### config.mk
export PLATFORM = asap7
export DESIGN_NAME = bcd_to_bin_seq
export DESIGN_NICKNAME = d
export VERILOG_FILES = /design/src/rtl/mult_pkg.sv /design/src/rtl/bcd_digit_mac.sv /design/src/rtl/bcd_to_bin_seq.sv
export SDC_FILE = /design/constraint.sdc
export NUM_CORES = 1
export LEC_CHECK = 0
export BUFFER_PORTS_ARGS = -buffer_cell BUFx2_ASAP7_75t_R
export CAP_MARGIN = 25
export CORE_MARGIN = 0.75
export CORE_UTILIZATION = 59
export CORNER = BC
export DETAILED_ROUTE_END_ITERATION = 7
export GPL_TIMING_DRIVEN = 0
export PLACE_DENSITY = 0.81
export SLEW_MARGIN = 20
export SYNTH_ARGS = -nofsm -noshare
export SYNTH_HDL_FRONTEND = slang
export SYNTH_SLANG_ARGS = --single-unit
### constraint.sdc
# times in ps, capacitances in fF
create_clock -name clk -period 1150 [get_ports clk]
set_input_delay 115 -clock clk [delete_from_list [all_inputs] [get_ports clk]]
set_output_delay 115 -clock clk [all_outputs]
set_load 1 [all_outputs]
### src/rtl/mult_pkg.sv
// Definitions shared by the multiplier and its BCD-to-binary decoder:
// the decoder state type, the digit-count helper and the largest legal BCD nibble.
package mult_pkg;

    typedef enum logic [1:0] {IDLE, CONV, DONE} b2b_state_t;

    localparam logic [3:0] BCD_MAX = 4'd9;

    function automatic int bcd_digits(input int n);
        return ((n * 2) / 3) + 1;
    endfunction

endpackage

### src/rtl/bcd_digit_mac.sv
// One decimal accumulation step: acc*10 + digit.
// Also reports whether the incoming nibble is a legal BCD digit.
module bcd_digit_mac
    import mult_pkg::*;
#(
    parameter int ACC_W = 20
) (
    input  logic [ACC_W-1:0] acc_i,
    input  logic [3:0]       digit_i,
    output logic [ACC_W-1:0] acc_o,
    output logic             digit_ok_o
);

    // acc*10 is built from shifts so no multiplier is inferred
    assign acc_o      = (acc_i << 3) + (acc_i << 1) + ACC_W'(digit_i);
    assign digit_ok_o = (digit_i <= BCD_MAX);

endmodule

### src/rtl/bcd_to_bin_seq.sv
// Sequential BCD-to-binary decoder: one digit per clock, most-significant digit first,
// with saturation on overflow and an error flag for non-decimal nibbles.
module bcd_to_bin_seq
    import mult_pkg::*;
#(
    parameter  int N      = 8,
    localparam int DIGITS = bcd_digits(N),
    localparam int BCD_W  = DIGITS * 4
) (
    input  logic             clk,
    input  logic             reset,
    input  logic             start,
    input  logic [BCD_W-1:0] bcd,
    output logic [2*N-1:0]   out,
    output logic             finish,
    output logic             busy,
    output logic             ovf,
    output logic             err
);

    localparam int ACC_W = 2 * N + 4;
    localparam int CNT_W = $clog2(DIGITS + 1);

    b2b_state_t       state_q, state_d;
    logic [BCD_W-1:0] shift_q, shift_d;
    logic [ACC_W-1:0] acc_q, acc_d;
    logic [CNT_W-1:0] cnt_q, cnt_d;
    logic             ovf_flag_q, ovf_flag_d;
    logic             err_flag_q, err_flag_d;
    logic [2*N-1:0]   out_q, out_d;
    logic             finish_q, finish_d;
    logic             ovf_q, ovf_d;
    logic             err_q, err_d;

    logic [ACC_W-1:0] mac_acc;
    logic             mac_digit_ok;
    logic             step_ovf;

    bcd_digit_mac #(
        .ACC_W(ACC_W)
    ) u_mac (
        .acc_i     (acc_q),
        .digit_i   (shift_q[BCD_W-1 -: 4]),
        .acc_o     (mac_acc),
        .digit_ok_o(mac_digit_ok)
    );

    assign step_ovf = |mac_acc[ACC_W-1:2*N];

    always_comb begin
        state_d    = state_q;
        shift_d    = shift_q;
        acc_d      = acc_q;
        cnt_d      = cnt_q;
        ovf_flag_d = ovf_flag_q;
        err_flag_d = err_flag_q;
        out_d      = out_q;
        ovf_d      = ovf_q;
        err_d      = err_q;
        finish_d   = 1'b0;

        case (state_q)
            CONV: begin
                acc_d      = mac_acc;
                shift_d    = shift_q << 4;
                cnt_d      = cnt_q + CNT_W'(1);
                ovf_flag_d = ovf_flag_q | step_ovf;
                err_flag_d = err_flag_q | ~mac_digit_ok;
                if (cnt_q == CNT_W'(DIGITS - 1)) begin
                    state_d  = DONE;
                    finish_d = 1'b1;
                    // A bad digit makes the value meaningless, so it outranks overflow
                    if (err_flag_d) begin
                        out_d = '0;
                        ovf_d = 1'b0;
                        err_d = 1'b1;
                    end else if (ovf_flag_d) begin
                        out_d = '1;
                        ovf_d = 1'b1;
                        err_d = 1'b0;
                    end else begin
                        out_d = mac_acc[2*N-1:0];
                        ovf_d = 1'b0;
                        err_d = 1'b0;
                    end
                end
            end
            default: begin
                state_d = IDLE;
                if (start) begin
                    state_d    = CONV;
                    shift_d    = bcd;
                    acc_d      = '0;
                    cnt_d      = '0;
                    ovf_flag_d = 1'b0;
                    err_flag_d = 1'b0;
                end
            end
        endcase
    end

    always_ff @(posedge clk or posedge reset) begin
        if (reset) begin
            state_q    <= IDLE;
            shift_q    <= '0;
            acc_q      <= '0;
            cnt_q      <= '0;
            ovf_flag_q <= 1'b0;
            err_flag_q <= 1'b0;
            out_q      <= '0;
            finish_q   <= 1'b0;
            ovf_q      <= 1'b0;
            err_q      <= 1'b0;
        end else begin
            state_q    <= state_d;
            shift_q    <= shift_d;
            acc_q      <= acc_d;
            cnt_q      <= cnt_d;
            ovf_flag_q <= ovf_flag_d;
            err_flag_q <= err_flag_d;
            out_q      <= out_d;
            finish_q   <= finish_d;
            ovf_q      <= ovf_d;
            err_q      <= err_d;
        end
    end

    assign out    = out_q;
    assign finish = finish_q;
    assign ovf    = ovf_q;
    assign err    = err_q;
    assign busy   = (state_q == CONV);

endmodule

==> results summary, run 1 <==
The layer carrying the most global-route usage is M2. The number of nets in the finished design is 699. Summed over all instances, the cell type with the most area after synthesis is DFFASRHQNx1.

The timing endpoint of the critical path is out[7]$_DFFE_PP0P_. The number of cell rows is 41. For this run, the number of Yosys warnings is 1. In the final layout, the share of cells above drive strength 1 is 39.61%. In the final layout, flip-flops and latches occupy 26.16 sq um.

The cell count after synthesis came out at 543. The antenna cell count is 0. The worst pin sits at a relative slew slack of 68.70%. The timing-limited maximum frequency came out at 2.291 GHz. The maximum clock skew at final layout came out at 3.467 ps. The layout overhead on the synthesized area is 14.47%.

After layout, the minimum clock period comes to 436.4 ps. Once the clock tree was built, the setup fixing pass inserted 0 buffers. The detailed placer's ending HPWL is 1199 microns.

The total negative slack is 0 ps. The violation count after the first detailed-route iteration is 138. The sequential area share after synthesis came out at 34.98%. Of all nets on the critical path, the largest fanout is 10. The H-tree depth is 3.

The area used by multi-input combinational logic came out at 42.25 sq um. The launch point of the critical path is acc_q[13]$_DFFE_PP0P_. The number of design rule violations left after detail routing is 0. The total number of cells along the worst setup path is 14. After synthesis, the mean cell area works out to 0.1377 sq um. The initial standard-cell utilization of the core is 60.14%. After detailed routing, the average wire length per cell comes to 2.034 microns. Routability-driven placement finished with a final weighted congestion of 0.5832. The worst path buffer plus inverter count is 3.

For the pin with the worst max-slew slack, the measured transition is 100.2 ps. Hold is met by 35.82 ps. In this run the critical register-to-register path is captured at out[7]$_DFFE_PP0P_. The clock drives 69 sinks. The setup check on the worst reg-to-reg path leaves a slack of 714 ps. Among all cell types in the netlist, the one instantiated most often is DFFASRHQNx1. Summing over every cut layer, the via total after detailed routing is 5590.

The global-route congestion overflow total is 0. The total detailed-routing wirelength came out at 1538 microns. TritonCTS built the clock tree. The first global-routing pass estimated 2489 microns of wire. The capturing element type of the critical path is a flop. The endpoint arrival time on the critical path is 470 ps.

The area of all placed cells without fillers came out at 85.60 sq um. In this run the horizontal extent of the chip is 12.76 microns. The largest stage delay on the critical path is 79 ps. Synthesis instantiated 46 different standard cells from the library. The M2 usage is 27.36%. In this run the count of I/O pins placed on the die edge is 47. The critical path is of the flop to flop type. The number of endpoints failing setup at the final stage is 0. Global routing used 25.08% of the available M3 tracks. Counting flops and latches in the post-synthesis netlist gives 69. The min-delay analysis places its worst path in the category flop to flop. The maximum buffer depth of the clock tree came out at 2. The residual antenna-violating net count after detailed routing came out at 0. The number of buffers inserted for hold repair after clock tree synthesis is 0. Across the run, the number of max-cap violations was 0.

The die footprint is 162.8 sq um. The layout has 665 filler cells. The global-route M4 utilization is 2.784%. Detailed routing placed a total of 144 microns of wire on M4. The detail-routed via count per cell is 7.394. The slowest stage of the critical path is the FAx1 cell.

The number of gates given a new drive strength after cts is 0. The length of routed M3 wiring is 811 microns. For this run, the detailed router's first-pass iteration total came to 3.

The family with the most delay on the worst path is compound AO/OA/AOI/OAI gates. The total placed instance area came out at 84.08 sq um. The beginning of the worst register-to-register path is acc_q[13]$_DFFE_PP0P_.

Entering global routing, the biggest net connects 34 pins. The commonest cells after synthesis are DFFASRHQNx1, INVx1, NAND2x1. The post-route fraction of the period consumed by the critical path is 37.95%. After layout, the worst setup slack is 713.6 ps. The clock-pin slew on the worst setup and hold paths is 19 ps. The share of flip-flops with an asynchronous set or reset is 100.0%. Setup repair after global routing left no endpoint under its margin. By area the synthesized netlist is led by DFFASRHQNx1, XNOR2x2, NAND2x1. Walking the worst path, the cells encountered are BUFx4f -> OR2x2 -> INVx1 -> FAx1 -> OA33x2 -> AO22x1 -> OA31x2 -> OA222x2 -> OA211x2 -> XOR2x2 -> AO211x2 -> OA21x2 -> BUFx6f -> AO221x2. The die span in y is 12.76 microns. The max-slew violation total from the final report is 0. The number of clock buffers inserted by TritonCTS is 9. The number of cell instances on the worst register-to-register path came out at 14. After synthesis, the largest area contributor takes up 34.98% of total cell area. The via count of the first global-routing pass is 5219. The global routing usage summed across all routing layers is 11.80%. The placeable core area came out at 124.3 sq um. The count of final hold-check violations was 0. The synthesized area is 74.78 sq um. The clock latency on the worst-skew pair came out at 48 ps. The run finished with clean final reports.

The number of buffers inserted by port buffering came out at 45. The worst setup path is launched from a flop. For the worst setup path, the data required time is 1184 ps.

The worst setup slack after placement came out at 723.0 ps. The wire length on M2 came out at 547 microns. Among all flip-flop cells after synthesis, the most frequent one is DFFASRHQNx1.

The cell sitting at the root of the clock tree is a BUFx4.
layout by cell type (no fill, tap or decap), types with 14 or more instances in the layout:
cell	netlist	routed
XNOR2x2	28	28
INVx1	56	55
OA211x2	30	30
OA21x2	30	30
TIEHIx1	1	69
BUFx2	28	73
OR3x1	28	28
DFFASRHQNx1	69	69
NOR2x1	19	19
AO221x2	14	14
XOR2x2	16	16
AND2x2	16	16
OAI21x1	18	18
AO21x1	42	42
AND3x1	14	14
NAND2x1	44	44
AOI21x1	23	23
per-stage QoR:
step	cells	utilization (%)
global placement	738	67.10
floorplan	611	-
detailed placement	740	67.62
global route	756	68.84
finish	756	68.84
CTS	756	68.84
state kept, by name, summed over array words and instances, names as in the netlist:
| register | cells |
|---|---|
| acc_q | 19 |
| cnt_q | 3 |
| err | 1 |
| err_flag_q | 1 |
| finish | 1 |
| out | 16 |
| ovf | 1 |
| ovf_flag_q | 1 |
| shift_q | 24 |
| state_q | 2 |
worst min-delay path by stage:
stage | start | endpoint | slack (ps) | depth (start not counted)
floorplan | shift_q[6]$_DFFE_PP0P_ | shift_q[10]$_DFFE_PP0P_ | 37 | 1
global placement | shift_q[15]$_DFFE_PP0P_ | shift_q[19]$_DFFE_PP0P_ | 38 | 1
detailed placement | shift_q[17]$_DFFE_PP0P_ | shift_q[21]$_DFFE_PP0P_ | 38 | 1
CTS | shift_q[17]$_DFFE_PP0P_ | shift_q[21]$_DFFE_PP0P_ | 36 | 1
global route | shift_q[19]$_DFFE_PP0P_ | shift_q[23]$_DFFE_PP0P_ | 38 | 1
finish | shift_q[17]$_DFFE_PP0P_ | shift_q[21]$_DFFE_PP0P_ | 36 | 1
worst reg2reg max path: cells and delay by family (launching register included):
family | cells | stage delay [ps]
DFF | 1 | 48
adders and majority gates | 1 | 79
buffers and inverters | 3 | 50
xor gates and xnor gates | 1 | 29
and+or+nand+nor | 1 | 23
AOI/OAI and AO/OA | 8 | 195
final cells by class:
class                           instances  share of cell area [%]
Clock inverter                          7                  0.6983
Timing Repair Buffer                   47                   4.582
Inverter                               56                   2.879
Tap cell                               82                   2.793
Tie cell                               69                   3.526
Buffer                                 41                   4.531
Sequential cell                        69                   30.56
Multi-Input combinational cell        376                   49.36
Clock buffer                            9                   1.073
cells by family (layout without fill, tap and decap cells):
| logic type | Yosys count | in the layout | share of synthesized area (%) |
|---|---|---|---|
| AOI/OAI and AO/OA | 179 | 179 | 27.96 |
| and+or+nand+nor | 146 | 146 | 17.53 |
| buffers and inverters | 97 | 160 | 8.462 |
| DFF | 69 | 69 | 34.98 |
| xor gates and xnor gates | 45 | 45 | 9.671 |
| adders and majority gates | 6 | 6 | 1.345 |
| other | 1 | 69 | 0.05849 |
routing by layer:
layer | up-vias | share of wire, %
M5 | 0 | 2.2
M2 | 3150 | 36
M4 | 46 | 9.4
M1 | 2049 | -
M7 | - | 0
M3 | 345 | 53
M6 | 0 | 0
Power of run 1 is left out: the tool's default activity adds up to more than one toggle a clock period on the data nets, which glitch-free logic cannot reach.
==> run 2: changes to the inputs <==
ABC_AREA = 1   (was default)
CORE_UTILIZATION = 55   (was 59)
PLACE_DENSITY = 0.79   (was 0.81)
clock period = 365 ps   (was 1150 ps; I/O delays follow)
==> run 2 against run 1 <==
Sequential share of layout area grew 0.93 points. Non-clock buffer count up 4. Routed wire length is 14% lower. Design area shrank 2.9%. Critical path type unchanged. Largest cell class unchanged. Critical endpoint is now out[0]$_DFFE_PP0P_. Synthesized cell count decreased by 6.8%.
==> results summary, run 2 <==
The violation count after the first detailed-route iteration came out at 93 (-33%). Walking the worst path, the cells encountered are XOR2x2 -> NAND2x1 -> INVx1 -> FAx1 -> AOI21x1 -> AOI21x1 -> OAI21x1 -> AOI21x1 -> OAI21x1 -> XOR2x1 -> NAND2x2 -> OAI21x1 -> BUFx12f -> NAND2x2. The count of yosys warnings during synthesis came out at 1 (unchanged). The maximum buffer depth of the clock tree is 2 (unchanged).

Setup repair after global routing left no endpoint under its margin. The average wire per standard cell is 1.773 microns (-13%). The largest net degree at the start of global routing is 36 (+5.9%). The mean cell area of the mapped netlist is 0.1383 sq um (+0.39%). The die footprint is 163.3 sq um (+0.30%). The number of buffers inserted by port buffering was 46 (+2.2%). TritonCTS built the clock tree. The placeable core area came out at 124.3 sq um (unchanged). The synthesized area is 69.96 sq um (-6.5%). The dominant cell by count in the synthesized netlist is INVx1. The endpoint arrival time on the critical path is 382 ps (-88 ps). The residual antenna-violating net count after detailed routing came out at 0 (unchanged). The number of endpoints failing setup at the final stage is 0 (unchanged).

The run finished with clean final reports. The cell count after synthesis is 506 (-6.8%). The cell sitting at the root of the clock tree is a BUFx4. The register with the most flip-flops in the final layout is shift_q. The clock latency on the worst-skew pair is 47 ps (-2 ps). The number of design rule violations left after detail routing is 0 (unchanged).

The timing-limited maximum frequency is 2.864 GHz (+25%). The initial standard-cell utilization of the core came to 56.26% (-3.9 points). The largest stage delay on the critical path was 56 ps (-24 ps). The sequential area share after synthesis is 37.39% (+2.4 points). The number of gates given a new drive strength after cts came to 0 (unchanged). The worst setup path is of the flop to flop kind. The global-route congestion overflow total is 0 (unchanged). For this design, the slowest cell found on the critical path is DFFASRHQNx1.

The routability-driven placement congestion ratio came out at 0.5992 (+2.7%). The count of final hold-check violations was 0 (unchanged). The maximum clock skew at final layout came out at 3.632 ps (+0.1653 ps).

The via count of the first global-routing pass was 4705 (-9.8%). Among all flip-flop cells after synthesis, the most frequent one is DFFASRHQNx1. The layout cell share with drive strength beyond 1 was 29.15% (-10 points). The measured slew at the worst slew-check pin is 70.24 ps (-29.93 ps). The worst-path maximum fanout came out at 10 (unchanged). The H-tree depth came to 3 (unchanged). The die boundary width came to 12.78 microns (+0.15%). The share of flip-flops with an asynchronous set or reset is 100.0% (unchanged). The number of nets in the finished design came out at 687 (-1.7%).

The total I/O pin count is 47 (unchanged). The number of flip-flops under the largest register name is 24 (unchanged). The number of clock buffers inserted by TritonCTS is 9 (unchanged). The worst setup path is launched from a flop. The detailed placer's ending HPWL is 1056 microns (-12%). The total placed instance area came out at 79.33 sq um (-5.7%). The vias after detailed routing is 4937 (-12%). The worst slew margin relative to its limit was 78.05% (+9.4 points).

The number of sinks driven by the clock tree came out at 69 (unchanged). The worst setup path is captured at a flop. The library cell used most frequently in the layout, excluding fill and tap cells, is INVx1.

The area share of the largest cell type after synthesis is 37.39% (+2.4 points). The wire length of the first global-routing pass came out at 2182 microns (-12%). The number of different library cells in the post-synthesis netlist was 33 (-28%). By count the netlist is led by INVx1, DFFASRHQNx1, NAND2x1. The number of detailed-route iterations in the first pass came to 3 (unchanged). The minimum clock period came out at 349.2 ps (-87.28 ps). By area the synthesized netlist is led by DFFASRHQNx1, XOR2x2, INVx1. The register bit total from synthesis came out at 69 (unchanged). The detail-routed via count per cell came out at 6.636 (-10%).

The number of cell rows came out at 41 (unchanged). The required time of the critical path is 398 ps (-786 ps). The clock-pin slew on the worst setup and hold paths is 16 ps (-2 ps).

The number of max-cap violations came out at 0 (unchanged). The die span in y came out at 12.78 microns (+0.15%). The max-slew violation total from the final report came out at 0 (unchanged). The tightest min-delay check is of the primary input to flop type. Of all cell types, the one taking the most synthesized area is DFFASRHQNx1. The antenna cell count is 0 (unchanged). From synthesis to final layout, the design area changed by 18.76%. The library cells used most frequently in the layout, excluding fill and tap cells, are INVx1, BUFx2, DFFASRHQNx1, TIEHIx1, NAND2x1. The area of all placed cells without fillers is 83.08 sq um (-2.9%). The global routing usage summed across all routing layers is 10.26% (-1.5 points). The total detailed-routing wirelength is 1319 microns (-14%). The post-route fraction of the period consumed by the critical path is 95.66% (+58 points). The fill cell instance count of the final layout came out at 604 (-9.2%).
[run 2: path summary, 6_finish.rpt]
path                                               from                 endpoint  slack, ps  cells past startpoint
worst max-delay path            shift_q[22]$_DFFE_PP0P_       out[0]$_DFFE_PP0P_         16                     14
worst min-delay path                            bcd[11]  shift_q[11]$_DFFE_PP0P_          3                      2
worst max register to register  shift_q[22]$_DFFE_PP0P_       out[0]$_DFFE_PP0P_         16                     14
worst min register to register  shift_q[20]$_DFFE_PP0P_     acc_q[0]$_DFFE_PP0P_         39                      1
max in group asynchronous                         reset     acc_q[8]$_DFFE_PP0P_        308                      5
min in group asynchronous                         reset          ovf$_DFFE_PP0P_         12                      4
[run 2: final cells by class]
class,count,area [sq um],area share (%)
tap,82,2.391,2.878
timing repair buffer,72,5.876,7.073
tie,69,3.018,3.633
buffer,20,1.823,2.194
clock buffer,14,1.706,2.053
multi-input combinational,318,37.60,45.26
sequential,69,26.16,31.48
clock inverter,2,0.1604,0.1931
inverter,98,4.345,5.230
[run 2: cell families (layout without fill, tap and decap cells)]
group / after synthesis / after routing / synth area share [%]
compound gates: 140 / 140 / 23.20
simple gates: 123 / 123 / 17.67
buf+inv: 118 / 206 / 8.795
flops: 69 / 69 / 37.39
xor+xnor: 51 / 51 / 11.82
fa+ha+maj: 4 / 4 / 1.063
other cells: 1 / 69 / 0.06253
[run 2: metal layers]
metal | GRT usage (%) | vias to the layer above | wire length [microns]
M1 | - | 1870 | -
M2 | 22.57 | 2746 | 459
M3 | 22.66 | 286 | 719
M4 | 2.271 | 35 | 112
M5 | 2.373 | 0 | 27
M6 | 0 | 0 | 0
M7 | 0 | - | 0
[run 2: what timing repair did]
item	in CTS	in global routing
hold buffers	5	10
endpoints found under the hold margin	4	10
pin swaps	1	1
endpoints found under the setup margin	17	10
setup buffers	2	7
[run 2: worst max-delay path, delay by kind of cell (launching register included)]
kind                     cells  cell delay (ps)
XOR/XNOR                     2               54
AO/OA/AOI/OAI                6               92
buffers and inverters        2               43
flip-flops                   1               56
AND/OR/NAND/NOR              3               45
adder cells (fa/ha/maj)      1               30
[run 2: per-stage QoR]
| step | TNS (ps) | std cells | hold slack [ps] | util (%) | setup slack, ps |
|---|---|---|---|---|---|
| floorplan | -57.91 | 574 | 37.95 | - | -5.812 |
| global placement | -602.6 | 702 | 39.01 | 63.27 | -47.04 |
| detailed placement | -698.2 | 704 | 39.62 | 63.80 | -52.88 |
| CTS | 0 | 727 | 0.4101 | 65.74 | 3.340 |
| global route | 0 | 744 | 0.08294 | 66.82 | 7.386 |
| finish | 0 | 744 | 2.706 | 66.82 | 15.84 |
Power of run 2 is left out for the same reason.
==> run 3: changes to the inputs <==
clock period = 320 ps   (was 365 ps; I/O delays follow)
==> run 3 against run 2 <==
The run now ends with negative setup slack unresolved. Die area stayed put. Design area is 1.4% higher. Register-to-register slack worse by 19 ps. First-iteration DRC count is 7.5% lower. Critical path depth is 2 higher. Final cell count is 1.1% higher. Worst hold slack better by 4.2 ps. Sequential cell count stayed put. Setup slack worse by 19 ps. Non-clock buffer count is 9 higher.
==> results summary, run 3 (same netlist as run 2, synthesis figures left out) <==
The leading cell type in the layout, fill and taps excluded is INVx1. The number of detailed-route iterations in the first pass came out at 4 (+1). The worst-path maximum fanout came out at 5 (-5). The final standard cell count with taps included and fillers excluded was 752 (+1.1%). The clock latency on the worst-skew pair came out at 47 ps (about the same). The required time of the critical path is 354 ps (-44 ps). STA classifies the critical path startpoint as a flop. The wire length of the first global-routing pass came to 2224 microns (+1.9%). The global-route congestion overflow total is 0 (unchanged). The startpoint identified for the worst register-to-register timing path is acc_q[0]$_DFFE_PP0P_. The post-route fraction of the period consumed by the critical path is 101.0% (+5.4 points). The path class of the lowest-slack min-delay path is primary input to flop. STA classifies the critical path endpoint as a flop. The total detailed-routing wirelength is 1357 microns (+2.9%).

The number of buffers inserted by port buffering is 46 (unchanged). The vias after detailed routing came to 4913 (-0.49%). The die footprint came out at 163.3 sq um (unchanged). The endpoint arrival time on the critical path was 357 ps (-25 ps). The residual antenna-violating net count after detailed routing is 0 (unchanged). The slowest cell on the critical path is DFFASRHQNx1.

The global routing usage summed across all routing layers came out at 10.53% (+0.27 points). The layout cell share with drive strength beyond 1 is 31.34% (+2.2 points). Setup repair after global routing could not meet its margin everywhere. The number of clock buffers inserted by TritonCTS came out at 9 (unchanged). The number of cell rows came to 41 (unchanged).

The count of final hold-check violations came out at 0 (unchanged). The worst slew margin relative to its limit was 74.70% (-3.4 points). The die boundary width came to 12.78 microns (unchanged).

The number of max-cap violations was 0 (unchanged). The placeable core area came out at 124.3 sq um (unchanged). The number of nets in the finished design was 696 (+1.3%).

The total I/O pin count came out at 47 (unchanged). The area of all placed cells without fillers came out at 84.27 sq um (+1.4%). The number of design rule violations left after detail routing is 0 (unchanged).

The detailed placer's ending HPWL came out at 1015 microns (-3.9%). The top cell types in the final layout, fill and taps aside, are INVx1, BUFx2, DFFASRHQNx1, TIEHIx1. The number of sinks driven by the clock tree is 69 (unchanged). The class of the most critical setup path is flop to flop. The cell at the root of the clock tree is BUFx4. The maximum clock skew at final layout came out at 3.257 ps (-0.3749 ps). The worst setup slack after placement was -93.26 ps (-40.38 ps).

The minimum clock period is 323.2 ps (-25.92 ps). The measured slew at the worst slew-check pin came out at 80.97 ps (+10.74 ps). The H-tree depth came out at 3 (unchanged). The antenna cell count is 0 (unchanged).

The largest net degree at the start of global routing came out at 35 (-2.8%). The instance count after placement with tap cells included came to 704 (unchanged). The total placed instance area came out at 79.27 sq um (about the same). Traced cell by cell, the critical path runs through BUFx6f -> BUFx3 -> NOR2x1 -> NAND2x2 -> INVx2 -> FAx1 -> AOI21x1 -> AOI21x1 -> OAI21x1 -> AOI21x1 -> OAI21x1 -> XOR2x1 -> NAND2x2 -> OAI21x1 -> BUFx12 -> NAND2x2. The number of endpoints failing setup at the final stage is 7 (+7). The via count of the first global-routing pass is 4669 (-0.77%).

The layout overhead on the synthesized area is 20.47%. The maximum buffer depth of the clock tree is 2 (unchanged). The max-slew violation total from the final report is 0 (unchanged). The final worst setup slack is -3.234 ps (-19.08 ps). The critical path starts at acc_q[0]$_DFFE_PP0P_. The final reports fail on negative setup slack. The timing-limited maximum frequency came out at 3.094 GHz (+8.0%). The number of flip-flops under the largest register name is 24 (unchanged). In this run the most critical hold path is launched from bcd[2].

The run finished, with violations left. The die span in y came out at 12.78 microns (unchanged). The largest stage delay on the critical path came to 44 ps (-12 ps). The detail-routed via count per cell came to 6.533 (-1.5%). The clock-pin slew on the worst setup and hold paths came to 18 ps (about the same). The routability-driven placement congestion ratio is 0.5877 (-1.9%). The most flop-heavy register is shift_q. The violation count after the first detailed-route iteration came to 86 (-7.5%). The average wire per standard cell came to 1.805 microns (+1.8%).

TritonCTS built the clock tree. The initial standard-cell utilization of the core is 56.26% (unchanged).
run 3: cell types whose count changed in the layout (fill, tap and decap cells not counted), sizes merged:
cell,change
INV,+2
BUF,+6
run 3: layer usage:
| layer | share of wire, % | vias up | routed length (microns) | GRT usage (%) |
|---|---|---|---|---|
| M1 | - | 1884 | - | - |
| M2 | 35 | 2683 | 470 | 23.45 |
| M3 | 55 | 303 | 747 | 23.17 |
| M4 | 8.4 | 43 | 114 | 2.295 |
| M5 | 1.8 | 0 | 24 | 2.271 |
| M6 | 0 | 0 | 0 | 0 |
| M7 | 0 | - | 0 | 0 |
run 3: path summary, 6_finish.rpt:
| path | endpoint | slack [ps] | depth (start not counted) |
|---|---|---|---|
| max | out[0]$_DFFE_PP0P_ | -3 | 16 |
| min | shift_q[2]$_DFFE_PP0P_ | 7 | 3 |
| max reg2reg | out[0]$_DFFE_PP0P_ | -3 | 16 |
| min reg2reg | acc_q[0]$_DFFE_PP0P_ | 39 | 1 |
| max in group asynchronous | acc_q[2]$_DFFE_PP0P_ | 256 | 4 |
| min in group asynchronous | ovf$_DFFE_PP0P_ | 7 | 3 |
run 3: layout make-up:
type                       count  area (sq um)
fill                         619         40.07
multi-input combinational    318         38.07
tie                           69         3.018
tap                           82         2.391
inverter                      98         4.359
clock buffer                  11         1.385
clock inverter                 4        0.3645
timing repair buffer          81         6.736
buffer                        20         1.793
sequential                    69         26.16
run 3: through the flow:
stage               TNS, ps  hold WS (ps)  util, %
finish               -14.96         6.905    67.78
global route         -192.1         3.701    67.78
CTS                       0         5.872    66.82
detailed placement    -1540         39.64    63.75
global placement      -1419         39.09    63.27
floorplan            -737.0         33.95        -
run 3: timing repair:
item	CTS	global route
setup endpoints to repair	27	17
hold endpoints to repair	29	0
gates resized for setup	2	9
setup buffers	8	8
cloned	0	1
hold buffers	16	0
pin swaps	4	16
run 3: worst max-delay path, delay by kind of cell (launching register included):
family | cells | cell delay [ps]
AND/OR/NAND/NOR | 4 | 56
AO/OA/AOI/OAI | 6 | 87
flip-flops | 1 | 44
adder cells (fa/ha/maj) | 1 | 24
XOR/XNOR | 1 | 23
buffers and inverters | 4 | 67
Power of run 3 is left out for the same reason.
